**src/rtl/ram_controller.sv**
```systemverilog
// Layer weight fetcher: bursts WORDS RAM reads and forwards them as weight-register writes.
// Optional running checksum is enabled by defining RAM_CTRL_CHECKSUM_EN.
module ram_controller #(
  parameter int DATA_W = 16,
  parameter int ADDR_W = 8,
  parameter int WORDS  = 16,
  localparam int IDX_W = (WORDS > 1) ? $clog2(WORDS) : 1
) (
  input  logic              clk,
  input  logic              reset,
  input  logic              start,
  input  logic [1:0]        layer,
  input  logic [DATA_W-1:0] ram_rdata,
  output logic              ram_en,
  output logic [ADDR_W-1:0] ram_addr,
  output logic              wr_en,
  output logic [IDX_W-1:0]  wr_idx,
  output logic [DATA_W-1:0] wr_data,
  output logic              ram_done,
  output logic              busy,
  output logic              err,
  output logic [DATA_W-1:0] checksum
);

  typedef enum logic [1:0] {
    S_IDLE  = 2'd0,
    S_ISSUE = 2'd1,
    S_DRAIN = 2'd2,
    S_DONE  = 2'd3
  } state_t;

  localparam logic [IDX_W-1:0] LAST_IDX = IDX_W'(WORDS - 1);

  state_t              state_q, state_d;
  logic [ADDR_W-1:0]   addr_q, addr_d;
  logic [IDX_W-1:0]    idx_q, idx_d;
  logic [IDX_W-1:0]    wr_idx_q, wr_idx_d;
  logic                ram_en_q, ram_en_d;
  logic                wr_en_q, wr_en_d;
  logic                done_q, done_d;
  logic                busy_q, busy_d;
  logic                err_q, err_d;
  logic [DATA_W-1:0]   data_q, data_d;
  logic                accept_s;
  logic [ADDR_W-1:0]   base_s;

  assign accept_s = (state_q == S_IDLE) && start;
  assign base_s   = ADDR_W'(layer) * ADDR_W'(WORDS);

  // Next-state logic; outputs are registered from the next state so they line up with it.
  always_comb begin
    state_d = state_q;
    addr_d  = addr_q;
    idx_d   = idx_q;
    err_d   = err_q;
    case (state_q)
      S_IDLE: begin
        if (accept_s) begin
          if (layer == 2'd3) begin
            err_d   = 1'b1;
            state_d = S_DONE;
          end else begin
            addr_d  = base_s;
            idx_d   = '0;
            state_d = S_ISSUE;
          end
        end else begin
          state_d = S_IDLE;
        end
      end
      S_ISSUE: begin
        if (idx_q == LAST_IDX) begin
          state_d = S_DRAIN;
        end else begin
          idx_d  = idx_q + IDX_W'(1);
          addr_d = addr_q + ADDR_W'(1);
        end
      end
      S_DRAIN: state_d = S_DONE;
      S_DONE:  state_d = S_IDLE;
      default: state_d = S_IDLE;
    endcase

    ram_en_d = (state_d == S_ISSUE);
    wr_en_d  = ram_en_q;
    wr_idx_d = ram_en_q ? idx_q : wr_idx_q;
    done_d   = (state_d == S_DONE);
    busy_d   = (state_d != S_IDLE);
    data_d   = wr_en_q ? ram_rdata : data_q;
  end

  // State and output registers with synchronous active-low reset.
  always_ff @(posedge clk) begin
    if (!reset) begin
      state_q  <= S_IDLE;
      addr_q   <= '0;
      idx_q    <= '0;
      wr_idx_q <= '0;
      ram_en_q <= 1'b0;
      wr_en_q  <= 1'b0;
      done_q   <= 1'b0;
      busy_q   <= 1'b0;
      err_q    <= 1'b0;
      data_q   <= '0;
    end else begin
      state_q  <= state_d;
      addr_q   <= addr_d;
      idx_q    <= idx_d;
      wr_idx_q <= wr_idx_d;
      ram_en_q <= ram_en_d;
      wr_en_q  <= wr_en_d;
      done_q   <= done_d;
      busy_q   <= busy_d;
      err_q    <= err_d;
      data_q   <= data_d;
    end
  end

  assign ram_en   = ram_en_q;
  assign ram_addr = addr_q;
  assign wr_en    = wr_en_q;
  assign wr_idx   = wr_idx_q;
  // RAM data arrives in the wr_en cycle; the register only holds the last word while idle.
  assign wr_data  = wr_en_q ? ram_rdata : data_q;
  assign ram_done = done_q;
  assign busy     = busy_q;
  assign err      = err_q;

`ifdef RAM_CTRL_CHECKSUM_EN
  logic [DATA_W-1:0] cks_q, cks_d;

  // Checksum accumulates every forwarded word, restarting on each accepted request.
  always_comb begin
    cks_d = cks_q;
    if (accept_s) begin
      cks_d = '0;
    end else if (wr_en_q) begin
      cks_d = cks_q + ram_rdata;
    end else begin
      cks_d = cks_q;
    end
  end

  // Checksum register.
  always_ff @(posedge clk) begin
    if (!reset) begin
      cks_q <= '0;
    end else begin
      cks_q <= cks_d;
    end
  end

  assign checksum = cks_q;
`else
  assign checksum = '0;
`endif

endmodule
```
**config.mk**
```make
export PLATFORM = asap7
export DESIGN_NAME = ram_controller
export DESIGN_NICKNAME = d
export VERILOG_FILES = /design/src/rtl/ram_controller.sv
export SDC_FILE = /design/constraint.sdc
export NUM_CORES = 1
export LEC_CHECK = 0
export BUFFER_PORTS_ARGS = -buffer_cell BUFx2_ASAP7_75t_R
export CORE_MARGIN = 0.5
export CORE_UTILIZATION = 45
export CORNER = WC
export DETAILED_ROUTE_END_ITERATION = 16
export HOLD_SLACK_MARGIN = 5.0
export PLACE_DENSITY_LB_ADDON = 0.08
export SLEW_MARGIN = 20
export SYNTH_ARGS = -nofsm -noshare
export SYNTH_HDL_FRONTEND = slang
export SYNTH_SLANG_ARGS = --single-unit
```
**constraint.sdc**
```tcl
# times in ps, capacitances in fF
create_clock -name clk -period 1180 [get_ports clk]
set_clock_uncertainty 15 [all_clocks]
set_input_delay 59 -clock clk [delete_from_list [all_inputs] [get_ports clk]]
set_output_delay 59 -clock clk [all_outputs]
set_load 2 [all_outputs]
```
==> flow_summary.ini, run 1 <==
[status]
status = finished, final reports clean

[route]
drc_errors = 0
vias = 1885
routed_wl_um = 434
firstDrtPassIters = 2
vias_per_cell = 5.782
drtIter0Drc = 32
dr_wl_m3_um = 196
wl_m4_um = 34
wl_per_cell_um = 1.331
ant_nets = 0
wl_m2_um = 183

[global_routing]
grt_max_degree = 40
grt_pass1_wl_um = 705
gr-usage-all-layers = 0.06984
grt-ovfl-total = 0
grt_pass1_vias = 1755

[min_path]
hp-class = input pin to flop
hold_start = ram_rdata[10]
whs_path_depth = 4

[placement]
dp.final_hpwl_um = 316
io_buffer_count = 53
pre_cts_slack_ps = 660.6
dp.cells = 315
place.gp.congestion = 0.5216
place_area_um2 = 31.62

[timing]
fin_crit_sh = 0.4510
hold_viol_final = 0
rsz0062_at_grt = no
whs_ps = 15.28
tns_ps = 0
setup_ws_ps = 647.9
drv_slew = 0
maxSlewHeadroom = 0.4212
min_period_ps = 532.1
setup_viol = 0
tightest_slew_ps = 185.2
fmax_mhz = 1879

[cts]
cts_setup_buffers = 0
cts_tree = built
clkTransAtPathRegs_ps = 53
insertion_delay_ps = 77
cts.sinks = 39
cts.repair.resized = 0
h-tree-depth = 2
cts_buffer_depth = 2
hold_buffers = 0
clockRootBuffer = BUFx2
cts_buffers = 5

[power_and_ir_drop]
ir_drop_mv = 0.4421
p_per_area_mw_per_mm2 = 2098
p_leak_nw = 426.2

[die]
coreArea_um2 = 61.73
fp.dieW_um = 8.975
die_area_um2 = 80.55
ios = 70
die_h_um = 8.975
rows = 29
start_util = 0.4636

[synthesis]
yosysTopAreaCellShare = 0.3974
synth_warnings = 1
ys_ff_latch = 39
synth.largest_area_cell = DFFHQNx1
synthCells = 228
synthArstFlopShare = 0
synth.distinct_cells = 31
yosysSeqAreaShare = 0.3974
ys.flop_type = DFFHQNx1
synthesis.area_um2 = 28.62
synth_common_cells = 39 x DFFHQNx1, 33 x BUFx2, 24 x NAND2x1, 22 x INVx1, 22 x OAI21x1
postSynthAreaPerCell_um2 = 0.1255
synth.most_common_cell = DFFHQNx1
synth_area_leaders = DFFHQNx1 40%, OAI21x1 9.0%, BUFx2 8.4%

[finish]
area_delta_synth_final_pct = 15.03
fin_nets = 289
final_cell_area_um2 = 32.92
antenna_cells = 0
fin_cells = 326
drive_gt1_frac = 0.4104

[worst_setup_path]
crit_path_end_kind = flop
rr_worst_depth = 6
crit_path_start_kind = flop
cp-startpoint = state_q[1]
r2r_start = state_q[1]
crit_type = flop to flop
worstPathRequired_ps = 1221
cp_max_fo = 11
worstPathArrival_ps = 573

[run]
cap_viol_max_count = 0
[final timing paths]
kind / to / slack (ps)
hold / removal: data_q[10] / 15
setup / recovery: ram_addr[2] / 648
hold reg to reg: data_q[14] / 83
setup reg to reg: ram_addr[2] / 648
[power breakdown]
group          internal (mW)  switching (mW)
logic                0.00749         0.00884
clock network        0.00737         0.00948
registers             0.0336         0.00185
[through the flow]
stage,power [mW],utilization
2_1_floorplan,0.05149,-
3_3_place_gp,0.05297,0.5123
3_5_place_dp,0.05303,0.5123
4_1_cts,0.06906,0.5234
5_1_grt,0.07155,0.5333
6_report,0.06908,0.5333
[layout by cell type (no fill, tap or decap), types with 4 or more instances in the layout]
cell type	n
AND2x2	21
AND3x1	8
AO32x1	5
BUFx2	58
DFFHQNx1	39
INVx1	21
NAND2x1	24
NOR2x1	4
OA211x2	9
OA21x2	7
OAI21x1	22
TIELOx1	16
[cell families (layout without fill, tap and decap cells)]
| kind of cell | Yosys count | count (layout) | share of synthesized area |
|---|---|---|---|
| compound gates | 49 | 49 | 0.1982 |
| buf+inv | 63 | 88 | 0.1503 |
| flops | 39 | 39 | 0.3974 |
| other cells | 1 | 16 | 0.001528 |
| simple gates | 76 | 76 | 0.2527 |
[sequential cells by signal, summed over array words and instances, names as in the netlist]
signal	count
ram_done	1
ram_en	1
ram_addr	8
wr_en	1
wr_idx	4
err	1
state_q	2
idx_q	4
data_q	16
busy	1
[critical path, cell delays in order, from the launching register on]
cell and delay [ps]:
DFFHQNx1 145, AND3x2 73, AO32x1 72, BUFx3 56, BUFx4f 41, AND5x1 66, OA31x2 41
[routing by layer]
layer | up-vias | GRT usage | part of all wire
M7 | - | 0 | 0
M6 | 0 | 0 | 0
M5 | 0 | 0.02962 | 0.046
M4 | 39 | 0.02470 | 0.078
M3 | 100 | 0.1298 | 0.45
M2 | 960 | 0.1581 | 0.42
M1 | 786 | - | -
[layout make-up]
class	count	area, um^2
fill	371	28.81
tie	16	0.6998
inverter	24	1.094
multi-input combinational	125	12.90
clock buffer	7	0.6853
sequential	39	11.37
tap	58	1.691
timing repair buffer	57	4.476
Power figures use the tool's default switching activity.
==> run 2, diff against run 1 <==
--- a/config.mk
+++ b/config.mk
@@ -5,6 +5,7 @@
 export SDC_FILE = /design/constraint.sdc
 export NUM_CORES = 1
 export LEC_CHECK = 0
+export ABC_AREA = 1
 export BUFFER_PORTS_ARGS = -buffer_cell BUFx2_ASAP7_75t_R
 export CORE_MARGIN = 0.5
 export CORE_UTILIZATION = 45
==> constraint.sdc (replaced) <==
# times in ps, capacitances in fF
create_clock -name clk -period 540 [get_ports clk]
set_clock_uncertainty 15 [all_clocks]
set_input_delay 27 -clock clk [delete_from_list [all_inputs] [get_ports clk]]
set_output_delay 27 -clock clk [all_outputs]
set_load 2 [all_outputs]
==> run 2 against run 1 <==
  * Setup slack worse by 600 ps
  * First-iteration DRC count is 25% higher
  * Sequential share of layout area is 2.5 points lower
  * Area after synthesis is 1.0% higher
  * Power is 110% higher
  * Cell count is 13% higher
  * Combinational power is 110% higher
  * Synthesized cell count is 3.1% higher
  * Clock power is 120% higher
  * Routed wire length is 6.9% higher
  * Critical path depth is 3 higher
  * Critical path type unchanged
  * Critical endpoint is now ram_addr[5]
==> flow_summary.ini, run 2 <==
[cts]
h-tree-depth = 2
cts_setup_buffers = 0
cts_buffers = 5
cts_tree = built
clkTransAtPathRegs_ps = 56
hold_buffers = 21
clockRootBuffer = BUFx2
cts.repair.resized = 0
insertion_delay_ps = 80
cts.sinks = 39
cts_buffer_depth = 2

[finish]
layout_commonest_cell = BUFx2
final_cell_mix = 83 x BUFx2, 39 x DFFHQNx1, 33 x NOR2x1, 23 x INVx1, 20 x AND2x2
fin_nets = 331
largest_reg_flops = 16
antenna_cells = 0
fin_cells = 368
area_delta_synth_final_pct = 22.90
fillerInstances = 374
final_cell_area_um2 = 35.53
final_util = 0.5717
regMostFlops = data_q
drive_gt1_frac = 0.4452

[timing]
setup_ws_ps = 44.90
fmax_mhz = 2020
tns_ps = 0
fin_crit_sh = 0.9169
maxSlewHeadroom = 0.3372
setup_viol = 0
hold_viol_final = 0
rsz0062_at_grt = no
min_period_ps = 495.1
tightest_slew_ps = 212.1
drv_slew = 0

[min_path]
hp-class = input pin to flop

[power_and_ir_drop]
seqPwrFrac = 0.511
power_switching_mw = 0.04427
swShare = 0.3008
internal_power_mw = 0.1025
p_leak_nw = 445.8
p_per_area_mw_per_mm2 = 4142
ir_drop_mv = 1.184
p_clk_frac = 0.249
power_frac_comb = 0.240

[route]
vias_per_cell = 5.302
drc_errors = 0
dr_wl_m3_um = 209
wl_m2_um = 188
wl_m4_um = 40
firstDrtPassIters = 3
wl_per_cell_um = 1.261
vias = 1951
ant_nets = 0
routed_wl_um = 464
top_layer_used = M5
drtIter0Drc = 40

[die]
die_h_um = 9.015
rows = 29
die_area_um2 = 81.27
coreArea_um2 = 62.15
fp.dieW_um = 9.015
ios = 70
start_util = 0.4652

[synthesis]
ys.flop_type = DFFHQNx1
synth.largest_area_cell = DFFHQNx1
synthesis.area_um2 = 28.91
synth.most_common_cell = DFFHQNx1
synth.distinct_cells = 22
synth_area_leaders = DFFHQNx1 39%, NOR2x1 10%, AOI21x1 6.5%
synth_warnings = 1
synth_common_cells = 39 x DFFHQNx1, 33 x NOR2x1, 24 x INVx1, 22 x BUFx2, 20 x AND2x2
yosysSeqAreaShare = 0.3933
synthCells = 235
synthArstFlopShare = 0
yosysTopAreaCellShare = 0.3933
ys_ff_latch = 39
postSynthAreaPerCell_um2 = 0.1230

[placement]
dp.final_hpwl_um = 326.3
pre_cts_slack_ps = 75.27
io_buffer_count = 53
place.gp.congestion = 0.4961
place_area_um2 = 33.04
dp.cells = 336

[worst_setup_path]
worstPathRequired_ps = 583
cp_max_fo = 12
crit_path_start_kind = flop
worstPathArrival_ps = 538
crit_path_end_kind = flop
crit_type = flop to flop

[global_routing]
grt_max_degree = 34
grt_pass1_wl_um = 756
grt-ovfl-total = 0
gr-usage-all-layers = 0.07468
grt_pass1_vias = 1814

[status]
status = finished, final reports clean

[run]
cap_viol_max_count = 0
[run 2: cell types whose count changed in the layout (fill, tap and decap cells not counted), sizes merged, moves of 7 or more]
cell | before | now
INV | 24 | 31
OA21 | 7 | 17
AND3 | 9 | 1
OA211 | 9 | 0
NOR2 | 4 | 35
AOI21 | 2 | 16
BUF | 64 | 84
OAI21 | 22 | 6
AO21 | 2 | 19
[run 2: stage by stage]
step	hold WS [ps]	power, mW
5_1_grt	6.509	0.1522
3_3_place_gp	79.39	0.1110
3_5_place_dp	79.41	0.1111
2_1_floorplan	50.09	0.1063
6_report	11.47	0.1472
4_1_cts	8.142	0.1481
[run 2: final cells by class]
class | instances | area [um^2] | share of cell area
clock buffers | 6 | 0.5686 | 0.01600
well taps | 58 | 1.691 | 0.04760
tie cells | 16 | 0.6998 | 0.01970
multi-input cells | 140 | 13.97 | 0.3931
flip-flops and latches | 39 | 11.37 | 0.3201
inverters | 30 | 1.443 | 0.04062
repair buffers | 78 | 5.686 | 0.1600
clock inverters | 1 | 0.1021 | 0.002872
[run 2: worst paths after layout]
check,start,endpoint,slack [ps],cells after the start
setup / recovery,state_q[1],ram_addr[5],45,9
hold reg to reg,wr_idx[3],wr_idx[3],84,2
setup reg to reg,state_q[1],ram_addr[5],45,9
hold / removal,ram_rdata[10],data_q[10],11,4
[run 2: logic make-up after synthesis]
logic type,synth area share
compound gates,0.2063
simple gates,0.2713
xor+xnor,0.005547
buf+inv,0.1220
flops,0.3933
other cells,0.001513
[run 2: worst max-delay path: stages, from the launching register on]
cell      delay [ps]
DFFHQNx1         118
INVx4             24
NOR2x2            45
INVx1             43
NOR2x1            40
NOR2x2            34
NAND2x2           72
OAI21x1           27
BUFx2             39
NOR2x1            14
[run 2: per-layer routing]
metal	global-route usage	up-vias
M1	-	844
M2	0.1649	968
M3	0.1403	95
M4	0.02612	44
M5	0.03593	0
M6	0	0
M7	0	-
[run 2: power by group through the flow]
stage / registers [mW] / logic, mW / clock network [mW]
after floorplan: 0.0779 / 0.0285 / 0
after CTS: 0.0752 / 0.0352 / 0.0377
final: 0.0752 / 0.0353 / 0.0367
after global placement: 0.0781 / 0.0329 / 0
after detailed placement: 0.0781 / 0.0330 / 0
after global routing: 0.0755 / 0.0373 / 0.0394
==> run 3, diff against run 2 <==
--- a/config.mk
+++ b/config.mk
@@ -11,6 +11,7 @@
 export CORE_UTILIZATION = 45
 export CORNER = WC
 export DETAILED_ROUTE_END_ITERATION = 16
+export GPL_TIMING_DRIVEN = 0
 export HOLD_SLACK_MARGIN = 5.0
 export PLACE_DENSITY_LB_ADDON = 0.08
 export SLEW_MARGIN = 20
==> run 3 against run 2 <==
  * Count of clock-buffer cells in the layout up 1
  * Design area up 5.3%
  * Setup slack better by 60 ps
  * Fmax up 14%
  * Via count up 4.5%
  * Routed wire length up 3.2%
  * Non-clock buffer count up 21
  * Hold slack worse by 0.90 ps
  * Register-to-register slack better by 83 ps
  * Critical endpoint is now wr_data[5]
  * Largest power group unchanged
==> flow_summary.ini, run 3 (synthesis gave the netlist of run 2 again) <==
[finish]
regMostFlops = data_q
layout_commonest_cell = BUFx2
fin_nets = 352
drive_gt1_frac = 0.4789
area_delta_synth_final_pct = 29.40
antenna_cells = 0
fillerInstances = 381
fin_cells = 390
largest_reg_flops = 16
multiInputGateArea_um2 = 13.97
final_cell_mix = 101 x BUFx2, 39 x DFFHQNx1, 33 x NOR2x1, 24 x INVx1, 20 x AND2x2
ff_latch_area_um2 = 11.37

[placement]
io_buffer_count = 52
dp.cells = 360
pre_cts_slack_ps = 138.6
place.gp.congestion = 0.5092
dp.final_hpwl_um = 356.1

[worst_setup_path]
max_stage_delay_ps = 84
worstPathRequired_ps = 498
crit_buf_inv = 3
crit_slowest_cell = DFFHQNx1
crit_type = flop to output pin
cp_max_fo = 10
worstPathArrival_ps = 393
crit_path_end_kind = output pin
crit_top_cell = BUFx2
cp_cell_sequence = INVx1 -> BUFx2 -> NOR2x1 -> AO21x1 -> BUFx2
crit_path_start_kind = flop
path_delay_family = buffers and inverters

[cts]
cts_buffer_depth = 2
clockRootBuffer = BUFx2
cts_tree = built
cts_buffers = 5
cts.sinks = 39
cts.repair.resized = 0
h-tree-depth = 2
insertion_delay_ps = 79
clkTransAtPathRegs_ps = 57

[power_and_ir_drop]
p_leak_nw = 497.1
finalPower_mw = 0.1532
power_frac_comb = 0.255
power_switching_mw = 0.04508
swShare = 0.2943
seqPwrFrac = 0.491
ir_drop_mv = 0.9577
p_per_area_mw_per_mm2 = 4094
internal_power_mw = 0.1076
p_clk_frac = 0.255

[run]
cap_viol_max_count = 0

[timing]
min_period_ps = 435.1
setup_viol = 0
fmax_mhz = 2298
rsz0062_at_grt = no
tightest_slew_ps = 110.2
whs_ps = 10.56
fin_crit_sh = 0.8058
tns_ps = 0
setup_ws_ps = 104.9
hold_viol_final = 0
maxSlewHeadroom = 0.6558
drv_slew = 0

[route]
routed_wl_um = 479
drtIter0Drc = 31
wl_per_cell_um = 1.228
firstDrtPassIters = 2
ant_nets = 0
vias = 2039
drc_errors = 0
vias_per_cell = 5.228

[die]
start_util = 0.4652
die_area_um2 = 81.27
fp.dieW_um = 9.015
rows = 29
die_h_um = 9.015
coreArea_um2 = 62.15
ios = 70

[global_routing]
gr-usage-all-layers = 0.07825
busiest_layer = M2
grt_pass1_vias = 1907
m4_usage = 0.02247
grt_pass1_wl_um = 798
use_m2 = 0.1774
grt_max_degree = 13
grtUsagem3 = 0.1495
grt-ovfl-total = 0

[status]
status = finished, final reports clean

[min_path]
hp-class = input pin to flop
run 3: per-layer routing:
layer  routed length [um]  part of all wire
M7                      0                 0
M6                      0                 0
M5                     23             0.048
M4                     43             0.090
M3                    215              0.45
M2                    197              0.41
run 3: through the flow:
| stage | instance area, um^2 | util |
|---|---|---|
| floorplan | 29.57 | - |
| global placement | 35.05 | 0.5639 |
| detailed placement | 35.05 | 0.5639 |
| CTS | 37.34 | 0.6008 |
| global route | 37.41 | 0.6019 |
| finish | 37.41 | 0.6019 |
run 3: power by group through the flow:
stage / clock network (mW) / logic (mW) / registers, mW
floorplan: 0 / 0.0285 / 0.0779
global placement: 0 / 0.0371 / 0.0781
detailed placement: 0 / 0.0371 / 0.0781
CTS: 0.0400 / 0.0393 / 0.0752
global route: 0.0416 / 0.0411 / 0.0755
finish: 0.0390 / 0.0390 / 0.0751
run 3: what timing repair did:
item	CTS	global route
hold buffers	21	1
setup buffers	0	0
hold endpoints to repair	28	1
run 3: tightest hold or removal path: cells and delay by family:
| family | cells | cell delay [ps] |
|---|---|---|
| buffers and inverters | 2 | 49 |
| AO/OA/AOI/OAI | 1 | 31 |
| AND/OR/NAND/NOR | 1 | 29 |
run 3: layout make-up:
cell class	instances	area share
tie	16	0.01871
clock buffer	7	0.01832
inverter	30	0.03819
buffer	25	0.05612
timing repair buffer	74	0.1442
clock inverter	1	0.001949
sequential	39	0.3040
multi-input combinational	140	0.3733
tap	58	0.04521
run 3: path summary, 6_finish.rpt:
kind,start,end,slack [ps],depth (start not counted)
worst min-delay path,ram_rdata[6],data_q[6],11,4
worst min register to register,ram_en,wr_en,80,1
worst max register to register,state_q[1],idx_q[2],128,9
worst max-delay path,wr_en,wr_data[5],105,5
